==> src/rtl/bcd_pkg.sv <==
// Shared types and helpers for the sequential binary-to-BCD converter.
// min_digits() is elaborated at compile time and by the testbench only.
package bcd_pkg;

    typedef enum logic [1:0] {
        IDLE  = 2'd0,
        SHIFT = 2'd1,
        DONE  = 2'd2
    } state_t;

    localparam int BCD_DIGIT_W = 4;

    // Smallest d with 10^d >= 2^width, i.e. ceil(width*log10(2)).
    function automatic int min_digits(input int width);
        longint unsigned pow2;
        longint unsigned pow10;
        int              d;
        pow2  = 64'd1 << width;
        pow10 = 64'd1;
        d     = 0;
        while (pow10 < pow2) begin
            pow10 = pow10 * 64'd10;
            d     = d + 1;
        end
        return d;
    endfunction

endpackage

==> src/rtl/bcd_digit_adj.sv <==
// Double-dabble digit correction: a digit of 5 or more gets +3 so that the
// following left shift carries cleanly into the next decimal digit.
module bcd_digit_adj
    import bcd_pkg::*;
(
    input  logic [BCD_DIGIT_W-1:0] digit_in,
    output logic [BCD_DIGIT_W-1:0] digit_out
);

    always_comb begin
        if (digit_in >= BCD_DIGIT_W'(5)) begin
            digit_out = digit_in + BCD_DIGIT_W'(3);
        end else begin
            digit_out = digit_in;
        end
    end

endmodule

==> src/rtl/bin2bcd_seq.sv <==
// Sequential shift-and-add-3 binary-to-BCD converter, one bit per clock,
// with start/busy/done handshake and optional two's-complement input.
module bin2bcd_seq
    import bcd_pkg::*;
#(
    parameter int WIDTH  = 8,
    parameter int DIGITS = 3
) (
    input  logic                          CLOCK_50,
    input  logic                          rst_n,
    input  logic                          start,
    input  logic                          signed_mode,
    input  logic [WIDTH-1:0]              bin_in,
    output logic                          busy,
    output logic                          done,
    output logic                          neg,
    output logic [BCD_DIGIT_W*DIGITS-1:0] bcd_out
);

    localparam int BCD_W = BCD_DIGIT_W * DIGITS;
    localparam int CNT_W = $clog2(WIDTH + 1);

    state_t             state_q, state_d;
    logic               busy_q, busy_d;
    logic               done_q, done_d;
    logic               neg_q, neg_d;
    logic               neg_pend_q, neg_pend_d;
    logic [BCD_W-1:0]   bcd_out_q, bcd_out_d;
    logic [BCD_W-1:0]   bcd_acc_q, bcd_acc_d;
    logic [WIDTH-1:0]   bin_sr_q, bin_sr_d;
    logic [CNT_W-1:0]   cnt_q, cnt_d;

    logic [BCD_W-1:0]       adj_acc;
    logic [BCD_W+WIDTH-1:0] work_next;
    logic                   in_is_neg;
    logic [WIDTH-1:0]       in_mag;
    logic                   capture;

    for (genvar g = 0; g < DIGITS; g++) begin : g_adj
        bcd_digit_adj u_adj (
            .digit_in  (bcd_acc_q[g*BCD_DIGIT_W +: BCD_DIGIT_W]),
            .digit_out (adj_acc[g*BCD_DIGIT_W +: BCD_DIGIT_W])
        );
    end

    always_comb begin
        state_d    = state_q;
        neg_d      = neg_q;
        neg_pend_d = neg_pend_q;
        bcd_out_d  = bcd_out_q;
        bcd_acc_d  = bcd_acc_q;
        bin_sr_d   = bin_sr_q;
        cnt_d      = cnt_q;

        // The most negative input negates to 2^(WIDTH-1), which still fits unsigned.
        in_is_neg = signed_mode & bin_in[WIDTH-1];
        in_mag    = in_is_neg ? (~bin_in + WIDTH'(1)) : bin_in;
        work_next = {adj_acc, bin_sr_q} << 1;
        capture   = start && (state_q == IDLE || state_q == DONE);

        case (state_q)
            IDLE, DONE: begin
                state_d = capture ? SHIFT : IDLE;
            end
            SHIFT: begin
                bcd_acc_d = work_next[BCD_W+WIDTH-1:WIDTH];
                bin_sr_d  = work_next[WIDTH-1:0];
                cnt_d     = cnt_q - CNT_W'(1);
                if (cnt_q == CNT_W'(1)) begin
                    state_d   = DONE;
                    bcd_out_d = work_next[BCD_W+WIDTH-1:WIDTH];
                    neg_d     = neg_pend_q;
                end
            end
            default: begin
                state_d = IDLE;
            end
        endcase

        if (capture) begin
            bcd_acc_d  = '0;
            bin_sr_d   = in_mag;
            cnt_d      = CNT_W'(WIDTH);
            neg_pend_d = in_is_neg;
        end

        busy_d = (state_d == SHIFT);
        done_d = (state_d == DONE);
    end

    always_ff @(posedge CLOCK_50 or negedge rst_n) begin
        if (!rst_n) begin
            state_q    <= IDLE;
            busy_q     <= 1'b0;
            done_q     <= 1'b0;
            neg_q      <= 1'b0;
            neg_pend_q <= 1'b0;
            bcd_out_q  <= '0;
            bcd_acc_q  <= '0;
            bin_sr_q   <= '0;
            cnt_q      <= '0;
        end else begin
            state_q    <= state_d;
            busy_q     <= busy_d;
            done_q     <= done_d;
            neg_q      <= neg_d;
            neg_pend_q <= neg_pend_d;
            bcd_out_q  <= bcd_out_d;
            bcd_acc_q  <= bcd_acc_d;
            bin_sr_q   <= bin_sr_d;
            cnt_q      <= cnt_d;
        end
    end

    assign busy    = busy_q;
    assign done    = done_q;
    assign neg     = neg_q;
    assign bcd_out = bcd_out_q;

endmodule
==> config.mk <==
export PLATFORM = ihp-sg13g2
export DESIGN_NAME = bin2bcd_seq
export DESIGN_NICKNAME = d
export VERILOG_FILES = /design/src/rtl/bcd_pkg.sv /design/src/rtl/bcd_digit_adj.sv /design/src/rtl/bin2bcd_seq.sv
export SDC_FILE = /design/constraint.sdc
export NUM_CORES = 1
export LEC_CHECK = 0
export BUFFER_PORTS_ARGS = -buffer_cell sg13g2_buf_4
export CORE_MARGIN = 17
export CORE_UTILIZATION = 45
export CTS_BUF_LIST = sg13g2_buf_2
export CTS_CLUSTER_SIZE = 6
export DETAILED_ROUTE_END_ITERATION = 7
export GPL_TIMING_DRIVEN = 0
export PLACE_DENSITY_LB_ADDON = 0.3
export SYNTH_ARGS = -nofsm -noshare
export SYNTH_HDL_FRONTEND = slang
export SYNTH_SLANG_ARGS = --single-unit
==> constraint.sdc <==
create_clock -name CLOCK_50 -period 1.1 [get_ports CLOCK_50]
set_input_delay 0.055 -clock CLOCK_50 [delete_from_list [all_inputs] [get_ports CLOCK_50]]
set_output_delay 0.055 -clock CLOCK_50 [all_outputs]
set_load 0.02 [all_outputs]
**Word level (Yosys, flattened, before mapping)**

Cells that the tools add are included.
Widths: inputs -> output; s select.

- Output and inout port bits: 15
- Input bits: 12
- Word-level logic and storage cells: 43
- Bits in registers: 42

- Multiplexer cells: 13
- Equality and inequality tests: 5
- Reductions and logical operators: 6
- Bitwise logic cells: 2
- Add/subtract/negate cells: 5
- $lt $le $gt $ge: 3

Operators with widths:

| cell | count |
|---|---|
| $mux 12 | 2 |
| $mux 8 | 3 |
| $mux 4 | 4 |
| $ge 4x3->1 const B | 3 |
| $add 4x2->4 const B | 2 |
| $add 8x1->8 const B | 1 |
| $not 8->8 | 1 |
| $eq 2x1->1 const B | 2 |
| $eq 2x2->1 const B | 2 |
| $eq 4x1->1 const B | 1 |
| $pmux 2 s2 | 1 |
| $sub 4x1->4 const B | 1 |
| $add 3x2->3 const B | 1 |
| $mux 3 | 1 |
| $logic_not 2->1 | 1 |
| $mux 2 | 1 |
| $reduce_and 2->1 | 1 |
| $reduce_bool 2->1 | 1 |
| $reduce_or 2->1 | 1 |
| $and 1x1->1 | 1 |
| $logic_and 1x1->1 | 1 |
| $logic_or 1x1->1 | 1 |
| $mux 1 | 1 |

**Logic depth before layout (Yosys ltp)**

Gate-level depths: netlist (run 1).

- Depth after elaboration: 6
- Depth in mapped cells: 7
- Mapped depth without buffers: 4

**Modules after synthesis**

Synthesis (run 1) repeated with hierarchy kept, for this count alone.

- Cell total of the unflattened synthesis: 186
- Area total of the unflattened synthesis: 3568.2 um2

Modules (own cells, without submodules):

| module | area each (um2) | cells each | times used | seq. area each (um2) |
|---|---|---|---|---|
| bin2bcd_seq | 3138.3 | 147 | 1 | 1959.6 |
| bcd_digit_adj | 143.3 | 13 | 3 | 0.0 |

**Least setup slack after synthesis (run 1)**

OpenSTA, ideal clock, no wires.

- Path type: flip-flop to flip-flop
- From: register busy (netlist name)
- To: register bcd_out_q[3] (netlist: bcd_out[3])
- Data required time: 0.972 ns
- Arrival time: 0.932 ns
- Cell stages (with the launch flop): 7
- Period minus slack after synthesis: 1.060 ns
- Setup slack: 0.040 ns
- Path buffers: 3
- Library setup time: 0.128 ns
- Cell sequence: dfrbpq_1 > buf_16 > nor2b_2 > nand4_1 > buf_4 > buf_8 > o21ai_1

RTL lines:

| element | line | source |
|---|---|---|
| end signal: assignment | bin2bcd_seq.sv:108 | `bcd_out_q <= bcd_out_d;` |
| end: declaration | bin2bcd_seq.sv:28 | `logic [BCD_W-1:0] bcd_out_q, bcd_out_d;` |

==> summary.txt, run 1 <==
Status
  • Status: finished, final reports clean

Flow run
  • Max-cap check violation count: 0

Drt
  • Detailed Route Iter0 Violations: 85
  • Post-route DRC violation count: 0
  • Routed WL per cell: 24.0 um
  • Vias per std cell: 6.09
  • First drt pass iteration count: 4
  • Metal3 wire len: 2780 um
  • Wire length on Metal4: 125 um
  • Via count: 1663
  • Wire length reported by the detailed router: 6550 um
  • Antenna viol nets, final: 0
  • Metal2 layer wirelength in the final routing: 3650 um

Setup path
  • Required time worst endpoint: 1220 ps
  • Crit-path max FO: 8
  • Critical path class: reg -> reg
  • Cell chain of the critical path: buf_8, nor2b_2, nand4_1, buf_4, buf_8, buf_16, o21ai_1
  • Critical Path Sink Type: flip-flop
  • CP startpoint kind: flip-flop
  • Slowest stage cell, crit path: dfrbpq_2
  • CP Data Arrival Time: 1170 ps
  • Slowest stage delay, CP: 220 ps
  • Dominant cell type by count on the critical path: buf_8

Yosys
  • Synth area leaders: dfrbpq_1 54%, o21ai_1 9.5%, nand2_1 4.6%, nor2_1 4.2%, a21oi_1 3.5%
  • Warnings from Yosys: 1
  • Seq cells post-synth: 40
  • Cell type with the largest total area after synthesis: dfrbpq_1
  • Netlist area before placement: 3650 um2
  • Portion of synthesized cell area occupied by the leading cell type: 53.8%
  • Sequential area share after synthesis: 53.8%
  • Mean instance size in the synthesized netlist: 17.1 um2
  • Number of different library cells in the post-synthesis netlist: 31
  • Synthesized instance count: 213
  • Post-synth net total: 225

Power
  • Worst vdd ir: 15.2 mV
  • PD cells: 1270 nW/um2
  • Standby leakage power: 235 nW

Clocking
  • Count of H-tree levels built during CTS: 3
  • Post-CTS clock slew at the launch and capture registers of the worst setup and hold paths: 60 ps
  • Max Buffers Root-to-Sink: 2
  • Latest clock arrival within the worst-skew pair: 250 ps
  • Number of CTS-inserted buffers: 9
  • CTS tree: built
  • Total clock sinks: 40
  • Clock Tree Root: buf_2

Finish
  • Layout net count: 287
  • N_diodes: 0
  • Layout cell share with drive strength beyond 1: 21.2%
  • Number of fill cells in the layout: 438
  • Most frequent standard cell in the layout excluding fill and tap cells: dfrbpq_1
  • Layout area overhead: 20.3%
  • Commonest cells after routing, fill and taps aside: 39 x dfrbpq_1, 38 x o21ai_1, 30 x buf_4
  • Area of the multi-input gates: 1470 um2
  • Sequential Area: 1960 um2
  • Share of the core filled with cells in the final layout: 56.5%

Global routing
  • Initial antenna violation count: 0
  • Total overflow reported by the global router: 0
  • First-pass GRT wire length: 10600 um
  • Via count of the first global-routing pass: 1714
  • Global-route usage over all layers: 6.26%
  • Maximum number of pins on one net before global-route repair: 9

STA
  • Final number of setup-violating endpoints: 0
  • Achievable frequency: 947 MHz
  • Max-fanout violation count: 0
  • Worst clock skew on the final layout: 7.14 ps
  • Post-route setup TNS: 0 ps
  • Post-layout minimum cycle time: 1060 ps
  • Minimum setup slack in the final design: 43.9 ps
  • Worst relative slew slack: 90.6%
  • Number of max-slew violations in the final report: 0
  • Measured slew at the worst slew-check pin: 236 ps
  • Share of the clock period used by the worst path: 96.0%
  • Unrepaired setup endpoints after global routing: yes
  • Endpoints failing hold: 0

Placed design
  • Number of buffers added on ports: 26
  • Detailed placement HPWL: 4850 um
  • Setup slack after placement: -384 ps
  • GPL Wtd Cong: 0.459

Floorplanning
  • Die outline area: 15400 um2
  • Die extent in y: 124 um
  • Area of the core: 7760 um2
  • Initial Utilization: 47.0%
  • Horizontal die dimension: 124 um
  • Number of core rows: 23
  • N_taps: 0
  • Boundary pin count: 27

Min path
  • HP Class: in -> reg
[cells in the mapped netlist]
| cell type | count |
|---|---|
| nand4_1 | 1 |
| xnor2_1 | 7 |
| a21o_1 | 1 |
| a221oi_1 | 1 |
| or4_1 | 1 |
| xor2_1 | 3 |
| buf_4 | 1 |
| buf_16 | 1 |
| nand2_1 | 23 |
| nand3b_1 | 1 |
| nor3_1 | 10 |
| mux2_1 | 3 |
| o21ai_1 | 38 |
| nor2_1 | 21 |
| and3_1 | 1 |
| mux2_2 | 2 |
| inv_1 | 11 |
| nand2b_1 | 5 |
| buf_8 | 3 |
| buf_2 | 2 |
| nor2_2 | 1 |
| nor2b_2 | 1 |
| dfrbpq_1 | 40 |
| nor2b_1 | 4 |
| or2_1 | 1 |
| nand3_1 | 1 |
| a21oi_1 | 14 |
| a22oi_1 | 9 |
| and2_1 | 1 |
| buf_1 | 2 |
| nor4_1 | 3 |
[worst max-delay path, delay by kind of cell, from the launching register on]
kind	cells	cell delay (ps)
buf+inv	4	360
simple gates	2	250
flops	1	220
compound gates	1	80
[where the power goes]
part / switching (mW) / internal, mW
Clock: 0.296 / 0.161
Sequential: 0.331 / 2.83
Combinational: 0.986 / 0.968
[what timing repair did]
| item | 4_1_cts | 5_1_grt |
|---|---|---|
| hold buffers | 0 | 1 |
| hold endpoints to repair | 0 | 1 |
| setup buffers | 7 | 4 |
| setup endpoints to repair | 39 | 30 |
| gates resized for setup | 20 | 2 |
| pin swaps | 4 | 4 |
| gates cloned | 0 | 0 |
[final cells by class]
type / count / share of cell area, %
multi-input cells: 153 / 33.6
repair buffers: 52 / 15.7
plain buffers: 8 / 2.73
flip-flops and latches: 40 / 44.7
inverters: 11 / 1.37
clock buffers: 9 / 1.86
[flip-flops by register name, summed over array words and instances (netlist names)]
register and count:
bcd_acc_q 12, bcd_out 12, bin_sr_q 8, cnt_q 4, busy 1, done 1
neg 1, neg_pend_q 1
[metrics by stage]
stage | total power, mW | instances | instance area (um2) | hold WS, ps
after floorplan | 4.30 | 213 | 3650 | 152
after CTS | 5.61 | 269 | 4350 | 9.50
after global routing | 5.91 | 273 | 4390 | 0.670
after global placement | 4.87 | 239 | 4020 | 272
final | 5.57 | 273 | 4390 | 23.4
after detailed placement | 4.98 | 253 | 4120 | 276
[routing by layer]
layer   global-route usage (%)  vias to the layer above  share of wire (%)
Metal2                    16.6                      751                 56
Metal4                       0                        0                1.9
Metal3                    9.36                       19                 42
Metal1                       -                      893                  -
Metal5                       0                        -                  0
[worst paths after layout]
path,from,endpoint,slack (ps),cells after the start
min,bin_in[0],bin_sr_q[0],20,3
min in group asynchronous,rst_n,cnt_q[2],110,2
max reg2reg,busy,bcd_out[5],40,7
max,busy,bcd_out[5],40,7
min reg2reg,bcd_out[11],bcd_out[11],290,2
max in group asynchronous,rst_n,bin_sr_q[3],420,4
[cell families (layout without fill, tap and decap cells)]
| family | after synthesis | in the layout | synth area share, % |
|---|---|---|---|
| simple gates | 75 | 75 | 17.2 |
| xor+xnor | 10 | 10 | 3.98 |
| flops | 40 | 40 | 53.8 |
| buf+inv | 20 | 80 | 6.12 |
| mux | 5 | 5 | 2.59 |
| compound gates | 63 | 63 | 16.4 |
No activity file was read; power rests on OpenSTA's default activity.
==> inputs of run 2 (changes only) <==
--- a/config.mk
+++ b/config.mk
@@ -15,2 +15,3 @@
 export PLACE_DENSITY_LB_ADDON = 0.3
+export RECOVER_POWER = 100
 export SYNTH_ARGS = -nofsm -noshare
==> constraint.sdc (replaced) <==
create_clock -name CLOCK_50 -period 1.1 [get_ports CLOCK_50]
set_input_delay 0.11 -clock CLOCK_50 [delete_from_list [all_inputs] [get_ports CLOCK_50]]
set_output_delay 0.11 -clock CLOCK_50 [all_outputs]
set_load 0.02 [all_outputs]
==> run 2 against run 1 <==
  * First-iteration DRC count up 12%
  * Non-clock buffer count down 1
  * Fmax is 0.37% higher
  * Critical endpoint unchanged
  * Sequential cell count is the same
  * Critical path depth stayed put
  * Global-route usage unchanged
  * Utilization decreased by 1.5 points
==> summary.txt, run 2 (same netlist as run 1, synthesis figures left out) <==
Floorplanning
  • Area of the core: 7760 um2
  • Number of core rows: 23
  • Initial Utilization: 47.0%
  • Boundary pin count: 27
  • Die extent in y: 124 um
  • Horizontal die dimension: 124 um
  • Die outline area: 15400 um2
  • N_taps: 0

STA
  • Number of max-slew violations in the final report: 0
  • Worst hold-check slack: 81.9 ps
  • Achievable frequency: 950 MHz
  • Post-layout minimum cycle time: 1050 ps
  • Max-fanout violation count: 0
  • Share of the clock period used by the worst path: 95.7%
  • Measured slew at the worst slew-check pin: 242 ps
  • Unrepaired setup endpoints after global routing: yes
  • Worst clock skew on the final layout: 6.44 ps
  • Worst relative slew slack: 90.3%
  • Endpoints failing hold: 0
  • Final number of setup-violating endpoints: 0

Placed design
  • Number of buffers added on ports: 26
  • Detailed placement HPWL: 4850 um
  • Total instance count after detailed placement: 253
  • GPL Wtd Cong: 0.459

Clocking
  • Clock Tree Root: buf_2
  • Max Buffers Root-to-Sink: 2
  • Count of H-tree levels built during CTS: 3
  • Total clock sinks: 40
  • Post-CTS clock slew at the launch and capture registers of the worst setup and hold paths: 60 ps
  • Latest clock arrival within the worst-skew pair: 250 ps
  • CTS tree: built
  • Number of hold buffers added after cts: 0
  • Number of CTS-inserted buffers: 9

Setup path
  • Critical Path Sink Type: flip-flop
  • Depth of the most critical reg-to-reg path: 7
  • R2R Setup Slk: 50 ps
  • Critical path class: reg -> reg
  • CP startpoint kind: flip-flop
  • Required time worst endpoint: 1220 ps
  • Dominant cell type by count on the critical path: buf_8
  • Slowest stage cell, crit path: dfrbpq_2
  • Critical path buffer and inverter count: 4
  • CP Data Arrival Time: 1170 ps
  • Cell chain of the critical path: buf_8, nor2b_2, nand4_1, buf_4, buf_8, buf_16, o21ai_1
  • Crit-path max FO: 8
  • Levels on crit path: 7
  • Top cell family by delay on the critical path: buffers and inverters
  • Slowest stage delay, CP: 220 ps

Drt
  • Via count: 1669
  • Post-route DRC violation count: 0
  • Wire length on Metal4: 136 um
  • Top layer in use: Metal4
  • First drt pass iteration count: 4
  • Vias per std cell: 6.14
  • Antenna viol nets, final: 0
  • Metal2 layer wirelength in the final routing: 3640 um
  • Metal3 wire len: 2780 um
  • Routed WL per cell: 24.1 um
  • Wire length reported by the detailed router: 6560 um
  • Detailed Route Iter0 Violations: 95

Min path
  • Number of cells on the worst hold path: 3
  • HP Class: in -> reg

Finish
  • Number of fill cells in the layout: 446
  • Final instance count without filler cells: 272
  • Most frequent standard cell in the layout excluding fill and tap cells: dfrbpq_1
  • N_diodes: 0
  • Commonest cells after routing, fill and taps aside: 39 x dfrbpq_1, 38 x o21ai_1, 30 x buf_1
  • Layout net count: 286
  • Layout cell share with drive strength beyond 1: 15.8%
  • Layout area overhead: 17.1%

Global routing
  • Via count of the first global-routing pass: 1714
  • Total overflow reported by the global router: 0
  • Initial antenna violation count: 0
  • Global-route usage over all layers: 6.26%
  • First-pass GRT wire length: 10600 um
  • Maximum number of pins on one net before global-route repair: 9

Status
  • Status: finished, final reports clean

Flow run
  • Max-cap check violation count: 0

Power
  • PD cells: 1270 nW/um2
  • Standby leakage power: 238 nW
  • Worst vdd ir: 15.2 mV
-- run 2: report_power, final --
group	internal, mW	total (mW)	switching [mW]
clock	0.161	0.457	0.296
sequential	2.83	3.15	0.322
combinational	0.848	1.84	0.989
total	3.83	5.44	1.61
-- run 2: path summary, 6_finish.rpt --
check,start,endpoint
min reg2reg,bcd_out[11],bcd_out[11]
max reg2reg,busy,bcd_out[5]
min in group asynchronous,rst_n,cnt_q[2]
max,busy,bcd_out[5]
max in group asynchronous,rst_n,bin_sr_q[3]
min,bin_in[4],bin_sr_q[4]
-- run 2: final cells by class --
class	count	area (um2)	area share, %
clock buffers	9	81.6	1.91
multi-input cells	153	1470	34.5
flip-flops and latches	40	1960	46.0
repair buffers	51	572	13.4
inverters	11	59.9	1.40
plain buffers	8	120	2.81
-- run 2: worst reg2reg max path, stage by stage, from the launching register on --
cell and delay [ps]:
dfrbpq_2 220, buf_8 80, nor2b_2 120, nand4_1 130, buf_4 130, buf_8 80, buf_16 70, o21ai_1 90
-- run 2: per-stage QoR --
step                      worst slack [ps]  utilization (%)  power (mW)  setup TNS (ps)  area, um2
final                                 47.7             55.0        5.44               0       4270
after global routing                 -13.7             55.0        5.78           -73.5       4270
after CTS                            0.508             56.0        5.61               0       4350
after global placement               -37.7             51.8        4.87            -350       4020
after detailed placement              -384             53.1        4.98           -8340       4120
after floorplan                       39.9                -        4.30               0       3650
-- run 2: metal layers --
| metal | vias to the layer above | GRT usage, % |
|---|---|---|
| Metal2 | 755 | 16.6 |
| Metal5 | - | 0 |
| Metal1 | 892 | - |
| Metal4 | 0 | 0 |
| Metal3 | 22 | 9.36 |
-- run 2: what timing repair did --
item / in CTS / in global routing
pin swaps: 4 / 4
endpoints found under the setup margin: 39 / 30
setup buffers: 7 / 4
hold endpoints to repair: 0 / 0
gates resized for setup: 20 / 2
